**src/rtl/ps2_keycode_writer.sv**
```systemverilog
// ps2_keycode_writer: decodes a PS/2 set-2 scan code stream into the 16-bit Hack key code of the held key.
// Ports: clk/reset (sync, active-high); ps2_clk/ps2_data raw async pins;
//   out = Hack code of held key (0 = none); key_valid = 1-cycle pulse when out is written by a make/break;
//   frame_err = 1-cycle pulse on start/stop/timeout error (and parity error when PS2_PARITY_CHECK_EN is defined).
// Build option: define PS2_PARITY_CHECK_EN to reject frames whose data+parity bits are not odd parity.
module ps2_keycode_writer #(
  parameter int SYNC_STAGES    = 2,
  parameter int FILTER_LEN     = 4,
  parameter int TIMEOUT_CYCLES = 50000
) (
  input  logic        clk,
  input  logic        reset,
  input  logic        ps2_clk,
  input  logic        ps2_data,
  output logic [15:0] out,
  output logic        key_valid,
  output logic        frame_err
);
  localparam int FW = $clog2(FILTER_LEN + 1);
  localparam int TW = $clog2(TIMEOUT_CYCLES + 1);
  typedef enum logic [1:0] {S_IDLE, S_DATA, S_PARITY, S_STOP} state_t;
  state_t r_state, w_next;
  logic [SYNC_STAGES-1:0] r_clk_sync, r_dat_sync;
  logic [FW-1:0] r_fcnt;
  logic [TW-1:0] r_tmo, w_tmo;
  logic [2:0] r_cnt, w_cnt;
  logic [7:0] r_sh, w_sh, r_byte, r_out, w_code;
  logic r_clk_filt, r_par, w_par, r_byte_vld, r_shl, r_shr, r_brk, r_ext;
  logic w_clk_s, w_dat, w_flip, w_fall, w_done, w_err, w_par_ok;
  assign w_clk_s = r_clk_sync[SYNC_STAGES-1];
  assign w_dat   = r_dat_sync[SYNC_STAGES-1];
  // filtered clock flips once FILTER_LEN consecutive samples disagree with it
  assign w_flip  = (w_clk_s != r_clk_filt) && (r_fcnt == FW'(FILTER_LEN - 1));
  assign w_fall  = w_flip && r_clk_filt;
`ifdef PS2_PARITY_CHECK_EN
  assign w_par_ok = ^{r_sh, r_par};
`else
  assign w_par_ok = 1'b1;
`endif
  assign out = {8'h00, r_out};
  always_ff @(posedge clk) begin
    if (reset) begin
      r_clk_sync <= '1;
      r_dat_sync <= '1;
      r_clk_filt <= 1'b1;
      r_fcnt     <= '0;
    end else begin
      r_clk_sync <= {r_clk_sync[SYNC_STAGES-2:0], ps2_clk};
      r_dat_sync <= {r_dat_sync[SYNC_STAGES-2:0], ps2_data};
      r_clk_filt <= w_flip ? w_clk_s : r_clk_filt;
      r_fcnt     <= (w_clk_s == r_clk_filt || w_flip) ? '0 : r_fcnt + FW'(1);
    end
  end
  always_comb begin
    w_next = r_state;
    w_cnt  = r_cnt;
    w_sh   = r_sh;
    w_par  = r_par;
    w_done = 1'b0;
    w_err  = 1'b0;
    if (r_state != S_IDLE && !w_fall && r_tmo == TW'(TIMEOUT_CYCLES - 1)) begin
      w_next = S_IDLE;
      w_cnt  = 3'd0;
      w_err  = 1'b1;
    end else if (w_fall) begin
      case (r_state)
        S_IDLE: begin
          w_next = w_dat ? S_IDLE : S_DATA;
          w_cnt  = 3'd0;
          w_err  = w_dat;
        end
        S_DATA: begin
          w_sh   = {w_dat, r_sh[7:1]};
          w_cnt  = r_cnt + 3'd1;
          w_next = (r_cnt == 3'd7) ? S_PARITY : S_DATA;
        end
        S_PARITY: begin
          w_par  = w_dat;
          w_next = S_STOP;
        end
        default: begin
          w_next = S_IDLE;
          w_done = w_dat && w_par_ok;
          w_err  = !(w_dat && w_par_ok);
        end
      endcase
    end
    w_tmo = (r_state == S_IDLE || w_fall) ? '0 : r_tmo + TW'(1);
  end
  always_ff @(posedge clk) begin
    if (reset) begin
      r_state    <= S_IDLE;
      r_cnt      <= '0;
      r_sh       <= '0;
      r_par      <= 1'b0;
      r_tmo      <= '0;
      r_byte     <= '0;
      r_byte_vld <= 1'b0;
      frame_err  <= 1'b0;
    end else begin
      r_state    <= w_next;
      r_cnt      <= w_cnt;
      r_sh       <= w_sh;
      r_par      <= w_par;
      r_tmo      <= w_tmo;
      r_byte     <= r_sh;
      r_byte_vld <= w_done;
      frame_err  <= w_err;
    end
  end
  function automatic logic [7:0] f_map(input logic [7:0] c, input logic e, input logic s);
    logic [7:0] l;
    l = 8'd0;
    if (e) begin
      case (c)
        8'h6B: l = 8'd130;
        8'h75: l = 8'd131;
        8'h74: l = 8'd132;
        8'h72: l = 8'd133;
        8'h6C: l = 8'd134;
        8'h69: l = 8'd135;
        8'h7D: l = 8'd136;
        8'h7A: l = 8'd137;
        8'h70: l = 8'd138;
        8'h71: l = 8'd139;
        default: l = 8'd0;
      endcase
    end else begin
      case (c)
        8'h1C: l = 8'd97;  8'h32: l = 8'd98;  8'h21: l = 8'd99;  8'h23: l = 8'd100;
        8'h24: l = 8'd101; 8'h2B: l = 8'd102; 8'h34: l = 8'd103; 8'h33: l = 8'd104;
        8'h43: l = 8'd105; 8'h3B: l = 8'd106; 8'h42: l = 8'd107; 8'h4B: l = 8'd108;
        8'h3A: l = 8'd109; 8'h31: l = 8'd110; 8'h44: l = 8'd111; 8'h4D: l = 8'd112;
        8'h15: l = 8'd113; 8'h2D: l = 8'd114; 8'h1B: l = 8'd115; 8'h2C: l = 8'd116;
        8'h3C: l = 8'd117; 8'h2A: l = 8'd118; 8'h1D: l = 8'd119; 8'h22: l = 8'd120;
        8'h35: l = 8'd121; 8'h1A: l = 8'd122;
        8'h45: l = 8'd48;  8'h16: l = 8'd49;  8'h1E: l = 8'd50;  8'h26: l = 8'd51;
        8'h25: l = 8'd52;  8'h2E: l = 8'd53;  8'h36: l = 8'd54;  8'h3D: l = 8'd55;
        8'h3E: l = 8'd56;  8'h46: l = 8'd57;
        8'h29: l = 8'd32;  8'h5A: l = 8'd128; 8'h66: l = 8'd129; 8'h76: l = 8'd140;
        8'h05: l = 8'd141; 8'h06: l = 8'd142; 8'h04: l = 8'd143; 8'h0C: l = 8'd144;
        8'h03: l = 8'd145; 8'h0B: l = 8'd146; 8'h83: l = 8'd147; 8'h0A: l = 8'd148;
        8'h01: l = 8'd149; 8'h09: l = 8'd150; 8'h78: l = 8'd151; 8'h07: l = 8'd152;
        default: l = 8'd0;
      endcase
    end
    // shift only affects letters: upper case sits 32 below lower case
    return (s && l >= 8'd97 && l <= 8'd122) ? l - 8'd32 : l;
  endfunction
  assign w_code = f_map(r_byte, r_ext, r_shl | r_shr);
  always_ff @(posedge clk) begin
    if (reset) begin
      r_out     <= '0;
      key_valid <= 1'b0;
      r_shl     <= 1'b0;
      r_shr     <= 1'b0;
      r_brk     <= 1'b0;
      r_ext     <= 1'b0;
    end else begin
      key_valid <= 1'b0;
      if (r_byte_vld) begin
        if (r_byte == 8'hE0) r_ext <= 1'b1;
        else if (r_byte == 8'hF0) r_brk <= 1'b1;
        else begin
          r_ext <= 1'b0;
          r_brk <= 1'b0;
          if (r_byte == 8'h12) r_shl <= !r_brk;
          else if (r_byte == 8'h59) r_shr <= !r_brk;
          // a break only clears out if it releases the key currently shown
          else if (w_code != 8'd0 && (!r_brk || w_code == r_out)) begin
            r_out     <= r_brk ? 8'd0 : w_code;
            key_valid <= 1'b1;
          end
        end
      end
    end
  end
endmodule

```
**config.mk**
```make
export PLATFORM = asap7
export DESIGN_NAME = ps2_keycode_writer
export DESIGN_NICKNAME = d
export VERILOG_FILES = /design/src/rtl/ps2_keycode_writer.sv
export SDC_FILE = /design/constraint.sdc
export NUM_CORES = 1
export LEC_CHECK = 0
export BUFFER_PORTS_ARGS = -buffer_cell BUFx4_ASAP7_75t_R
export CAP_MARGIN = 20
export CORE_MARGIN = 2
export CORE_UTILIZATION = 56
export CORNER = BC
export DETAILED_ROUTE_END_ITERATION = 10
export GPL_TIMING_DRIVEN = 0
export PLACE_DENSITY = 0.81
export SLEW_MARGIN = 20
export SYNTH_ARGS = -nofsm -noshare
export SYNTH_HDL_FRONTEND = slang
export SYNTH_SLANG_ARGS = --single-unit
```
**constraint.sdc**
```tcl
# times in ps, capacitances in fF
create_clock -name clk -period 260 [get_ports clk]
set_input_delay 0 -clock clk [delete_from_list [all_inputs] [get_ports clk]]
set_output_delay 0 -clock clk [all_outputs]
set_load 1 [all_outputs]
```
== Word-level counts from Yosys, hierarchy flattened ==
Memories as Yosys holds them, arrays and structs flattened. A register that Yosys moved wholly into a read port is not among the register bits.
Cells that the tools add are included.
Widths: inputs -> output; s select.

* Bits in registers: 60
* Bits in latches: 0
* Bits in writable memories: 0
* Bits in read-only memories: 2048
* Input bits: 4
* Output and inout bits: 18
* Word-level logic and storage cells: 101
* Memories: 1

{| class="wikitable"
|+ Memories
! memory !! depth !! bits a word !! read ports !! clocked after memory_dff !! wr ports !! RTL line !! RTL
|-
| (name not given) || 256 || 8 || 1 || 1 || 0 || 129 || <nowiki>case (c)</nowiki>
|}

* $add $sub $neg: 4
* Multipliers: 0
* Div/mod/pow operators: 0
* $lt $le $gt $ge: 2
* Equal/unequal tests: 23
* Shift-type cells: 0
* Muxes and demuxes: 16
* Bitwise logic cells: 8
* Reductions and logical operators: 30

{| class="wikitable"
|+ Operators by type and width
! operator !! count
|-
| $eq 8x7->1 const B || 11
|-
| $pmux 8 s10 || 1
|-
| $mux 8 || 4
|-
| $add 16x1->16 const B || 1
|-
| $eq 16x16->1 const B || 1
|-
| $eq 8x8->1 const B || 2
|-
| $reduce_or 6->1 || 2
|-
| $eq 8x5->1 const B || 1
|-
| $eq 8x8->1 || 1
|-
| $ge 8x7->1 const B || 1
|-
| $le 8x7->1 const B || 1
|-
| $reduce_bool 8->1 || 1
|-
| $reduce_or 2->1 || 4
|-
| $sub 8x6->8 const B || 1
|-
| $logic_and 1x1->1 || 7
|-
| $mux 1 || 7
|-
| $not 1->1 || 7
|-
| $add 3x1->3 const B || 2
|-
| $pmux 2 s3 || 1
|-
| $pmux 3 s2 || 1
|-
| $reduce_and 2->1 || 3
|-
| $reduce_and 6->1 || 1
|-
| $reduce_and 5->1 || 1
|-
| $reduce_and 4->1 || 1
|-
| 15 further kinds || 20
|}

== Logic depth before layout (Yosys ltp) ==
Gate-level depths: netlist (run 1).

* Word-level depth: 11
* Depth in mapped cells: 11
* Depth with buffers taken out: 9

== Worst setup path before layout (run 1) ==
Ideal clock, no wire load.

* Path type: register -> register
* From: reg r_tmo[0]
* To: reg r_tmo[14]
* Setup time: 14.9 ps
* Arrival time: 282.1 ps
* Required time: 245.1 ps
* Setup slack: -37.0 ps
* Cell stages (with the launch flop): 10
* Path buffers: 0
* Period minus slack after synthesis: 297.0 ps
* Path through: DFFHQNx1 OR4x1 OR3x2 OR3x2 OR2x6 OR3x2 OR2x2 OR3x2 XOR2x2 AND2x4

* Cells in the longest elaborated chain, start to end: 1

{| class="wikitable"
|+ Ends and longest elaborated chain
! item !! RTL line !! RTL
|-
| start: declaration || 25 || <nowiki>logic [TW-1:0] r_tmo, w_tmo;</nowiki>
|-
| start signal: assignment || 105 || <nowiki>r_tmo <= w_tmo;</nowiki>
|-
| $add 16x1->16 || 88 || <nowiki>w_tmo = (r_state == S_IDLE || w_fall) ? '0 : r_tmo + TW'(1);</nowiki>
|}

No other way between the ends.
A chain may end at the register's enable or synchronous reset.

== Final worst setup path (run 1) ==
* From: reg r_tmo[2]
* To: reg r_tmo[14]

The elaborated chain is that of the path after synthesis.

==> impl.org, run 1 <==
** Run status
- The flow ran to the end, and the final reports show no timing, DRC or antenna violations.

** Power
- Clock group share of total power :: 38.7%
- Peak supply drop :: 4.66 mV
- Internal cell power :: 0.524 mW
- In this run, flip-flops and latches consume 57.9% of the power.
- Of the total power, the share spent switching nets is 22.7%.
- In this run, the combinational gates consume 3.3% of the power.
- For this design the ratio of total power to cell area is 9560 nW/µm².
- Net switching power :: 0.154 mW
- Static leakage :: 50.7 nW

** Synth
- Cell area after technology mapping :: 63.5 µm²
- Portion of the post-synthesis area used by sequential elements :: 31.2%
- After synthesis, the share of flip-flops with an asynchronous set or reset is 0%.
- Yosys Warn Count :: 1
- In the post-synthesis netlist, the cell with the most instances is DFFHQNx1.
- Ys flop type :: DFFHQNx1
- Syn Area/Cell :: 0.116 µm²
- DFFHQNx1 takes more of the synthesized area than any other cell.
- Adder-cell area share of the yosys netlist :: 0%
- Compound-cell area share of the yosys netlist :: 23.3%
- Post-synth cell types :: 37
- Synthesis handed over a netlist of 548 instances.
- In the post-synthesis netlist, the biggest area contributors are DFFHQNx1 (31%), AO21x1 (6.8%), AND3x1 (6.6%).
- By count the netlist is led by DFFHQNx1 (68), INVx1 (64), AO21x1 (49).
- After Yosys synthesis, XOR and XNOR cells account for 3.54% of the synthesized area.
- Share of the synthesized area in the top cell type :: 31.2%
- After Yosys synthesis, and, or, nand and nor cells account for 32.7% of the synthesized area.
- Seq cells post-synth :: 68
- After synthesis, the largest family of logic cells by area is simple AND/OR/NAND/NOR gates.

** Worst setup path
- FF-to-FF End :: r_tmo[14]
- The critical path in this run is classified as reg2reg.
- The number of cells on the worst reg-to-reg path is 9.
- For the worst setup path, the data required time is 300 ps.
- Worst R2R Start :: r_tmo[2]
- Max Fanout on Critical Path :: 4
- R2R Setup Slk :: 0.4 ps
- The worst setup path is captured at a register.
- Type of origin of the critical path :: register
- Critical Path AT :: 299 ps

** Clock network
- Clock tree synthesis selected as its root buffer the cell BUFx2.
- Buffers from clock root to sink, at most :: 2
- TritonCTS built the clock tree.
- TritonCTS created 9 clock buffers.
- For the worst-skew pair, the clock arrives at the later sink with an insertion delay of 47 ps.
- CTS built an H-tree with a depth of 3.
- CTS clock-pin slew for the worst setup and hold paths :: 25 ps
- Count of clock tree sinks :: 68

** Final layout
- The repair_antennas step left the layout with diodes totalling 0.
- The final layout contains 607 nets.
- Register area :: 19.8 µm²
- Summing all multi-input logic gate instances after layout gives 37.9 µm².
- Cells with a size suffix above 1 make up 31.6% of the layout.
- After filler insertion, the fill cell instance count of the layout stands at 589.
- The area growth from synthesis to layout is 11.8%.

** Timing
- Setup slack of the critical path after layout :: 0.421 ps
- Actual transition at the worst max-transition pin :: 82.6 ps
- Static timing analysis puts the maximum clock frequency at 3850 MHz.
- Setup violations remaining at the end of the flow were counted as 0.
- Aggregate negative setup slack :: 0 ps
- In this run the tightest slew margin relative to its limit is 74.2%.
- The number of pins exceeding their max-slew limit in the final report came to 0.
- Number of failing hold endpoints at the final stage :: 0
- Between clock sinks in the finished design, the worst skew comes to 5.48 ps.
- The final critical path takes up 99.8% of the cycle.
- Min cycle time layout :: 260 ps
- Unrepaired setup endpoints after global routing :: true

** Die
- Number of rows in the core area :: 38
- The total area inside the core boundary comes to 109 µm².
- Pin placement for this block handled 22 I/O pins.
- Die Span Y :: 14.6 µm
- Die Footprint :: 215 µm²
- The initial utilization of the core area, before any placement, comes to 58.5%.
- The floorplan step set the die width to 14.6 µm.

** GRT
- The number of global-route vias before repair was 4545.
- Largest net degree at the start of global routing :: 12
- The first global-routing pass estimated 2.09 mm of wire.
- For this run, the total global-route usage over all layers was measured as 7.07%.
- Total congestion overflow :: 0

** Placed design
- Port buffering added 13 buffers.
- Routability-driven placement congestion ratio :: 0.584
- Post-placement setup slack :: -46.7 ps
- Post-detailed-placement half-perimeter wirelength :: 927 µm

** Drt
- The count of nets left with antenna violations once routing finished came out at 0.
- Wire length per cell after detailed routing :: 1.84 µm
- Detailed routing inserted a total of 4991 vias.
- # DRC :: 0
- First DRT Iteration DRCs :: 88
- Post-Route WL :: 1.26 mm
- After detailed routing, the wire length on M2 is 483 µm.
- Pre-Repair DR Iteration Count :: 4
- Using the TritonRoute via totals, the vias-per-cell ratio works out to 7.30.
- The routed design uses 648 µm of M3 wire.
- Detailed routing placed a total of 108 µm of wire on M4.

** Worst hold path
- Cell depth of the worst hold path :: 5
- In this run the most critical hold path is launched from ps2_clk.
- In this run the worst hold path is classified as in2reg.
- Destination of the worst hold path :: r_clk_sync[0]

** Run
- Max-cap violations in this run came to 0.
-- kinds of logic (layout without fill, tap and decap cells) --
family | Yosys count | in the layout
xor gates and xnor gates | 14 | 14
DFF | 68 | 68
and+or+nand+nor | 226 | 227
AOI/OAI and AO/OA | 134 | 134
buffers and inverters | 105 | 157
other | 1 | 8
-- worst max-delay path by stage --
stage	start	endpoint	slack [ps]	cells after the start
2_1_floorplan	r_tmo[0]	r_tmo[14]	-36	9
3_3_place_gp	r_tmo[0]	r_tmo[14]	-43	9
3_5_place_dp	r_tmo[0]	r_tmo[14]	-47	9
4_1_cts	r_tmo[0]	r_tmo[14]	-1	9
5_1_grt	r_tmo[2]	r_tmo[14]	-3	9
6_report	r_tmo[2]	r_tmo[14]	0.4	9
-- placed cells by master (no fill, tap or decap), drive strengths merged --
| master | instances |
|---|---|
| NOR3 | 2 |
| NAND3 | 1 |
| INV | 66 |
| AOI221 | 1 |
| AND2 | 23 |
| OR2 | 15 |
| AO221 | 2 |
| AO32 | 12 |
| OA22 | 3 |
| AND4 | 17 |
| OAI22 | 1 |
| DFFHQN | 68 |
| AOI22 | 7 |
| AO33 | 2 |
| XNOR2 | 6 |
| AO21 | 49 |
| OR5 | 3 |
| AOI211 | 4 |
| NAND2 | 31 |
| TIELO | 8 |
| AO211 | 1 |
| OR3 | 43 |
| OAI21 | 8 |
| OA211 | 12 |
| OR4 | 11 |
| AO22 | 2 |
| BUF | 91 |
| XOR2 | 8 |
| AND3 | 49 |
| NOR2 | 30 |
| AOI21 | 10 |
| AND5 | 2 |
| OA21 | 20 |
-- per-stage QoR --
step / std cells / power [mW] / hold WS, ps / cell area, µm² / util (%)
after floorplan: 555 / 0.425 / -1.40 / 63.8 / -
after global placement: 644 / 0.428 / 21.6 / 67.3 / 62.0
after detailed placement: 644 / 0.429 / 22.0 / 67.3 / 62.0
after CTS: 683 / 0.679 / 5.77 / 70.8 / 65.2
after global routing: 684 / 0.694 / 5.21 / 71.0 / 65.3
final: 684 / 0.678 / 7.20 / 71.0 / 65.3
-- per-layer routing --
layer  global-route usage, %  share of wire, %  vias up
M7                         0                 0        -
M4                      1.68               8.6       31
M3                      14.8                51      340
M6                         0                 0        0
M1                         -                 -     2010
M2                      16.3                38     2610
M5                      1.34               1.4        0
-- cell type report --
class                      count  area share [%]
buffer                        40            4.17
clock buffer                  14            1.95
timing repair buffer          37            4.62
tap                           76            3.12
inverter                      64            3.99
multi-input combinational    375            53.5
clock inverter                 2           0.247
sequential                    68            27.9
tie                            8           0.493
-- power by group through the flow --
stage          sequential [mW]  combinational (mW)  clock [mW]
2_1_floorplan            0.409              0.0156           0
3_3_place_gp             0.409              0.0193           0
3_5_place_dp             0.409              0.0194           0
4_1_cts                  0.393              0.0223       0.264
5_1_grt                  0.393              0.0238       0.277
6_report                 0.393              0.0227       0.263
-- worst max-delay path, stage by stage, from the launching register on --
cell,delay [ps]
DFFHQNx1,42
OR4x1,31
OR3x2,25
OR3x2,26
OR2x6,19
OR3x2,24
OR2x2,18
OR3x2,28
XOR2x2,26
AND2x4,13
-- repair_timing --
action | CTS | global route
gates resized for setup | 5 | 2
setup buffers | 13 | 1
hold buffers | 10 | 0
cloned | 0 | 1
hold endpoints to repair | 7 | 0
setup endpoints to repair | 13 | 10
pin swaps | 9 | 7
Power figures use the tool's default switching activity.
==> inputs of run 2 (changes only) <==
--- a/config.mk
+++ b/config.mk
@@ -7,12 +7,12 @@
 export LEC_CHECK = 0
 export BUFFER_PORTS_ARGS = -buffer_cell BUFx4_ASAP7_75t_R
 export CAP_MARGIN = 20
-export CORE_MARGIN = 2
 export CORE_UTILIZATION = 56
 export CORNER = BC
 export DETAILED_ROUTE_END_ITERATION = 10
 export GPL_TIMING_DRIVEN = 0
 export PLACE_DENSITY = 0.81
+export REMOVE_ABC_BUFFERS = 1
 export SLEW_MARGIN = 20
 export SYNTH_ARGS = -nofsm -noshare
 export SYNTH_HDL_FRONTEND = slang
==> impl.org, run 2 (synthesis gave the netlist of run 1 again) <==
** Run status
- Status: finished with violations (was completed).
- The final reports fail on negative setup slack.

** Placed design
- The number of I/O port buffers came to 13 (unchanged).
- Number of cells in the design after placement :: 605 (was 644)
- The half-perimeter wire length after detailed placement is 826 µm (was 927 µm).
- Routability-driven placement congestion ratio :: 0.526 (was 0.584)
- The cell area after placement came to 64.4 µm² (was 67.3 µm²).
- Post-placement setup slack :: -49.9 ps (was -46.7 ps)

** Clock network
- H-tree levels :: 3 (unchanged)
- The latest clock arrival within the worst-skew pair came to 50 ps (was 47 ps).
- Count of clock tree sinks :: 68 (unchanged)
- TritonCTS clock tree :: done (unchanged)
- The buffer levels on the longest clock path is 2 (unchanged).
- The root buffer cell is BUFx2 (unchanged).
- The TritonCTS buffer count is 9 (unchanged).
- The clock-pin transition on the worst setup and hold timing paths is 34 ps (was 25 ps).

** Die
- The I/O pin total came to 22 (unchanged).
- Die Footprint :: 160 µm² (was 215 µm²)
- Number of rows in the core area :: 39 (was 38)
- The width of the chip came to 12.6 µm (was 14.6 µm).
- Core region area :: 111 µm² (was 109 µm²)
- The initial core utilization was 57.0% (was 58.5%).
- Die Span Y :: 12.6 µm (was 14.6 µm)

** Final layout
- Top library cells by usage in the layout, fill and taps aside :: INVx1 (59), DFFHQNx1 (59), AO21x1 (49) (was DFFHQNx1 (68), INVx1 (62), BUFx2 (58))
- # fillers :: 550 (was 589)
- Util after Layout :: 63.7% (was 65.3%)
- The share of post-route cells with drive strength above 1 came to 31.4% (was 31.6%).
- Post-route non-filler standard cell count :: 661 (was 684)
- The final net count is 582 (was 607).
- The synthesis-to-layout area growth was 11.9% (was 11.8%).
- The cell area after layout came to 71.0 µm² (about the same).
- Number of antenna repair diodes :: 0 (unchanged)

** GRT
- The global-route congestion overflow total was 0 (unchanged).
- The global-route wire length before repair is 2.03 mm (was 2.09 mm).
- Global routing usage on M4 :: 2.34% (was 1.68%)
- The fraction of M2 tracks used by global routing came to 20.6% (was 16.3%).
- The layer with the highest usage was M2 (unchanged).
- Via count of the first global-routing pass :: 4440 (was 4545)
- The M3 usage in global routing was 19.9% (was 14.8%).
- Largest net degree at the start of global routing :: 32 (was 12)
- The total global routing track utilization came to 9.22% (was 7.07%).

** Worst setup path
- The number of buffers and inverters on the critical path was 0 (unchanged).
- Cell repeated most along the worst path :: OR3x2 (unchanged)
- Critical path cell sequence: OR4x1 -> OR3x2 -> OR3x2 -> OR2x6 -> OR3x2 -> OR2x2 -> OR3x2 -> XOR2x2 -> AND2x4 (unchanged).
- The arrival time of the worst setup path is 312 ps (was 299 ps).
- The nature of the critical path endpoint is a register (unchanged).
- Cell family contributing the most delay on the critical path :: simple AND/OR/NAND/NOR gates (unchanged)
- The biggest cell delay along the critical path is 43 ps (was 42 ps).
- Slowest CP cell :: DFFHQNx1 (unchanged)
- Data required, critical path :: 304 ps (was 300 ps)
- The category of the most critical setup path is reg2reg (unchanged).
- Max Fanout on Critical Path :: 4 (unchanged)
- The type of element launching the critical path is a register (unchanged).

** Drt
- The number of violations reported at the end of detailed-routing iteration 0 was 175 (was 88).
- The count of TritonRoute iterations in the first routing pass is 4 (unchanged).
- Remaining number of nets flagged by the antenna check after routing :: 0 (unchanged)
- Number of vias per cell after detailed routing :: 7.48 (was 7.30)
- The post-detailed-route DRC marker count is 0 (unchanged).
- Vias after detailed routing :: 4947 (was 4991)
- The final routed wirelength across all metal layers is 1.26 mm (unchanged).
- The average wire per standard cell was 1.91 µm (was 1.84 µm).

** Timing
- The final setup violation count was 2 (was 0).
- The worst hold-check slack came to 1.37 ps (was 7.20 ps).
- Max_slew headroom :: 58.3% (was 74.2%)
- Min cycle time layout :: 268 ps (was 260 ps)
- The post-route fraction of the period consumed by the critical path came to 103% (was 99.8%).
- Aggregate negative setup slack :: -13.7 ps (was 0 ps)
- The transition time of the tightest slew-check pin is 133 ps (was 82.6 ps).
- Unrepaired setup endpoints after global routing: true (unchanged).
- Maximum frequency from static timing analysis :: 3730 MHz (was 3850 MHz)
- Post-route clock skew :: 5.83 ps (was 5.48 ps)
- The number of pins exceeding their max-slew limit in the final report is 0 (unchanged).
- The final hold violation count is 0 (unchanged).
- Setup slack of the critical path after layout :: -8.45 ps (was 0.421 ps)

** Power
- Static leakage :: 51.8 nW (was 50.7 nW)
- Final Total Pwr :: 0.755 mW (was 0.678 mW)
- Peak supply drop :: 5.52 mV (was 4.66 mV)
- P per Cell Area :: 10600 nW/µm² (was 9560 nW/µm²)

** Run
- The reported max-cap violation count is 0 (unchanged).

** Worst hold path
- The class of the tightest hold or removal check is in2reg (unchanged).
-- run 2: routing by layer --
layer | up-vias | part of all wire (%) | wire [µm]
M2 | 2607 | 34 | 431
M4 | 27 | 10 | 132
M5 | 0 | 1.3 | 17
M3 | 351 | 54 | 678
M1 | 1962 | - | -
M7 | - | 0 | 0
M6 | 0 | 0 | 0
-- run 2: final timing paths --
kind | startpoint | to | slack [ps] | depth (start not counted)
max | r_tmo[3] | r_tmo[14] | -8 | 9
min | reset | key_valid | 1 | 4
max reg2reg | r_tmo[3] | r_tmo[14] | -8 | 9
min reg2reg | r_clk_sync[0] | r_clk_sync[1] | 26 | 1
-- run 2: final cells by class --
| type | count | area [µm²] | area share, % |
|---|---|---|---|
| Clock inverter | 5 | 0.773 | 1.09 |
| Timing Repair Buffer | 51 | 4.80 | 6.75 |
| Clock buffer | 11 | 1.53 | 2.15 |
| Tap cell | 78 | 2.27 | 3.20 |
| Multi-Input combinational cell | 376 | 38.5 | 54.1 |
| Inverter | 64 | 2.87 | 4.04 |
| Sequential cell | 68 | 20.0 | 28.1 |
| Tie cell | 8 | 0.350 | 0.493 |
-- run 2: where the power goes --
group | internal (mW) | switching, mW | total [mW]
Combinational | 0.00677 | 0.0104 | 0.0172
Clock | 0.168 | 0.176 | 0.344
Sequential | 0.393 | 0.000983 | 0.394
-- run 2: tightest hold or removal path: cells and delay by family --
kind                   cells  cell delay, ps
buffers and inverters      3              57
AO/OA/AOI/OAI              1               6
-- run 2: timing repair --
action | 4_1_cts | 5_1_grt
pin swaps | 6 | 23
setup buffers | 21 | 9
hold endpoints to repair | 7 | 0
endpoints found under the setup margin | 21 | 13
cloned | 0 | 2
hold buffers | 8 | 0
resized for setup | 13 | 11
==> inputs of run 3 (changes only) <==
--- a/config.mk
+++ b/config.mk
@@ -10,7 +10,6 @@
 export CORE_UTILIZATION = 56
 export CORNER = BC
 export DETAILED_ROUTE_END_ITERATION = 10
-export GPL_TIMING_DRIVEN = 0
 export PLACE_DENSITY = 0.81
 export REMOVE_ABC_BUFFERS = 1
 export SLEW_MARGIN = 20
==> constraint.sdc (replaced) <==
# times in ps, capacitances in fF
create_clock -name clk -period 246 [get_ports clk]
set_input_delay 0 -clock clk [delete_from_list [all_inputs] [get_ports clk]]
set_output_delay 0 -clock clk [all_outputs]
set_load 1 [all_outputs]
==> impl.org, run 3 (synthesis gave the netlist of run 1 again) <==
** Timing
- The number of pins exceeding their max-slew limit in the final report was 0 (unchanged).
- The final hold violation count came to 0 (unchanged).
- The final setup violation count came to 11 (was 2).
- The time the final worst path needs with I/O delays and setup came to 261 ps (was 268 ps).
- Actual transition at the worst max-transition pin :: 91.9 ps (was 133 ps)
- The worst-case clock skew is 4.26 ps (was 5.83 ps).
- Maximum frequency from static timing analysis :: 3820 MHz (was 3730 MHz)
- Max_slew headroom :: 71.3% (was 58.3%)
- The post-route fraction of the period consumed by the critical path was 106% (was 103%).
- The worst path setup slack after routing came to -15.5 ps (was -8.45 ps).
- Aggregate negative setup slack :: -55.8 ps (was -13.7 ps)
- Unrepaired setup endpoints after global routing :: true (unchanged)

** Worst setup path
- Critical Path AT :: 302 ps (was 312 ps)
- The category of the most critical setup path is reg2reg (unchanged).
- The nature of the critical path endpoint is a register (unchanged).
- The required time of the critical path is 287 ps (was 304 ps).
- The type of element launching the critical path was a register (unchanged).
- The highest fanout seen on the critical path is 4 (unchanged).

** Drt
- Number of vias per cell after detailed routing :: 7.40 (was 7.48)
- Post-Route WL :: 1.25 mm (was 1.26 mm)
- # DRC :: 0 (unchanged)
- Pre-Repair DR Iteration Count :: 4 (unchanged)
- M2 wire length :: 444 µm (was 431 µm)
- M4 wire len :: 120 µm (was 132 µm)
- The number of violations reported at the end of detailed-routing iteration 0 came to 131 (was 175).
- M3 wire len :: 660 µm (was 678 µm)
- Remaining number of nets flagged by the antenna check after routing :: 0 (unchanged)
- Wire length per cell after detailed routing :: 1.84 µm (was 1.91 µm)
- The via count was 5015 (was 4947).

** GRT
- The pin count of the biggest net entering global routing came to 23 (was 32).
- Via count of the first global-routing pass :: 4572 (was 4440)
- GRT Resource Usage Total :: 9.33% (was 9.22%)
- Total congestion overflow :: 0 (unchanged)
- Wire length of the first global-routing pass :: 2.04 mm (was 2.03 mm)

** Final layout
- Combined area of the multi-input logic cells :: 38.1 µm² (was 38.5 µm²)
- The register area is 19.8 µm² (was 20.0 µm²).
- Post-route non-filler standard cell count :: 678 (was 661)
- The final net count is 599 (was 582).
- Post-synthesis to final-layout area growth :: 12.4% (was 11.9%)
- The share of post-route cells with drive strength above 1 came to 30.5% (was 31.4%).
- The count of fill cells added during filler insertion came to 551 (was 550).
- Top library cells by usage in the layout, fill and taps aside :: DFFHQNx1 (68), INVx1 (64), AO21x1 (49) (was INVx1 (59), DFFHQNx1 (59), AO21x1 (49))
- The total inserted antenna cells is 0 (unchanged).
- Most common library cell in the layout ignoring fill and taps :: DFFHQNx1

** Die
- The I/O pin total came to 22 (unchanged).
- The core area was 111 µm² (unchanged).
- Die Footprint :: 160 µm² (unchanged)
- Number of rows in the core area :: 39 (unchanged)
- Initial Util :: 57.0% (unchanged)
- Die Span Y :: 12.6 µm (unchanged)
- Width of the die :: 12.6 µm (unchanged)

** Clock network
- The clock-pin transition on the worst setup and hold timing paths came to 30 ps (was 34 ps).
- The latest clock arrival within the worst-skew pair was 48 ps (was 50 ps).
- The buffer levels on the longest clock path came to 2 (unchanged).
- The TritonCTS buffer count is 9 (unchanged).
- The deepest level of the CTS H-tree came to 3 (unchanged).
- The number of sinks driven by the clock tree was 68 (unchanged).
- TritonCTS clock tree :: done (unchanged)
- Root Buffer :: BUFx2 (unchanged)

** Placed design
- Post-detailed-placement half-perimeter wirelength :: 905 µm (was 826 µm)
- The instance count after placement with tap cells included was 646 (was 605).
- The pre-CTS setup slack was -23.1 ps (was -49.9 ps).
- Routability-driven placement congestion ratio :: 0.555 (was 0.526)
- Number of port buffers :: 13 (unchanged)

** Power
- Peak supply drop :: 4.01 mV (was 5.52 mV)
- The total power divided by cell area was 9990 nW/µm² (was 10600 nW/µm²).
- Static leakage :: 52.3 nW (was 51.8 nW)

** Run
- Max-capacitance violation count :: 0 (unchanged)

** Run status
- Status :: finished with violations (unchanged)
- Failing checks :: negative setup slack (unchanged)

** Worst hold path
- The class of the tightest hold or removal check is in2reg (unchanged).
## run 3: changes by cell type in the layout (fill, tap and decap cells not counted), moves of 5 or more
cell | before | now
INVx1 | 59 | 64
DFFHQNx1 | 59 | 68
BUFx3 | 25 | 43
INVx2 | 5 | 0
DFFHQNx2 | 7 | 0
## run 3: critical path, cell delays in order (launching register included)
cell and delay [ps]:
DFFHQNx1 42, OR4x1 31, OR3x2 25, OR3x2 25
OR2x6 19, OR3x2 24, OR2x2 19, OR3x2 29
XOR2x2 26, AND2x4 13
## run 3: cell type report
type	count	share of cell area [%]
well taps	78	3.19
tie cells	8	0.491
inverters	64	3.92
multi-input cells	376	53.4
flip-flops and latches	68	27.8
repair buffers	68	8.77
clock buffers	11	1.41
clock inverters	5	1.00
## run 3: final timing paths
check,startpoint,to,slack [ps],depth (start not counted)
worst min-delay path,ps2_clk,r_clk_sync[0],4,5
worst max-delay path,r_tmo[0],r_tmo[14],-15,9
worst max register to register,r_tmo[0],r_tmo[14],-15,9
worst min register to register,r_dat_sync[0],r_dat_sync[1],28,1
## run 3: what timing repair did
item,CTS,global route
hold endpoints to repair,9,0
gates resized for setup,3,0
setup endpoints to repair,12,12
hold buffers,8,0
pin swaps,20,2
setup buffers,4,2
gates cloned,2,0
## run 3: metal layers
| metal | track usage [%] | part of all wire (%) | vias to the layer above |
|---|---|---|---|
| M1 | - | - | 1997 |
| M2 | 20.2 | 36 | 2616 |
| M3 | 20.9 | 53 | 362 |
| M4 | 1.92 | 9.6 | 40 |
| M5 | 1.89 | 1.7 | 0 |
| M6 | 0 | 0 | 0 |
| M7 | 0 | 0 | - |
## run 3: report_power, final
| group | switching, mW | leakage [nW] | internal, mW |
|---|---|---|---|
| clock | 0.173 | 1.11 | 0.104 |
| sequential | 0.00105 | 11.1 | 0.415 |
| combinational | 0.0117 | 40.1 | 0.00785 |
| total | 0.186 | 52.3 | 0.526 |
## run 3: per-stage QoR
step                hold WS, ps  total power [mW]  utilization (%)  area (µm²)
finish                     4.05             0.712             64.0        71.3
global route               2.30             0.726             64.0        71.3
CTS                        2.02             0.713             63.8        71.2
detailed placement         21.9             0.449             61.2        68.2
global placement           21.9             0.449             61.2        68.2
floorplan                 -4.74             0.442                -        60.8
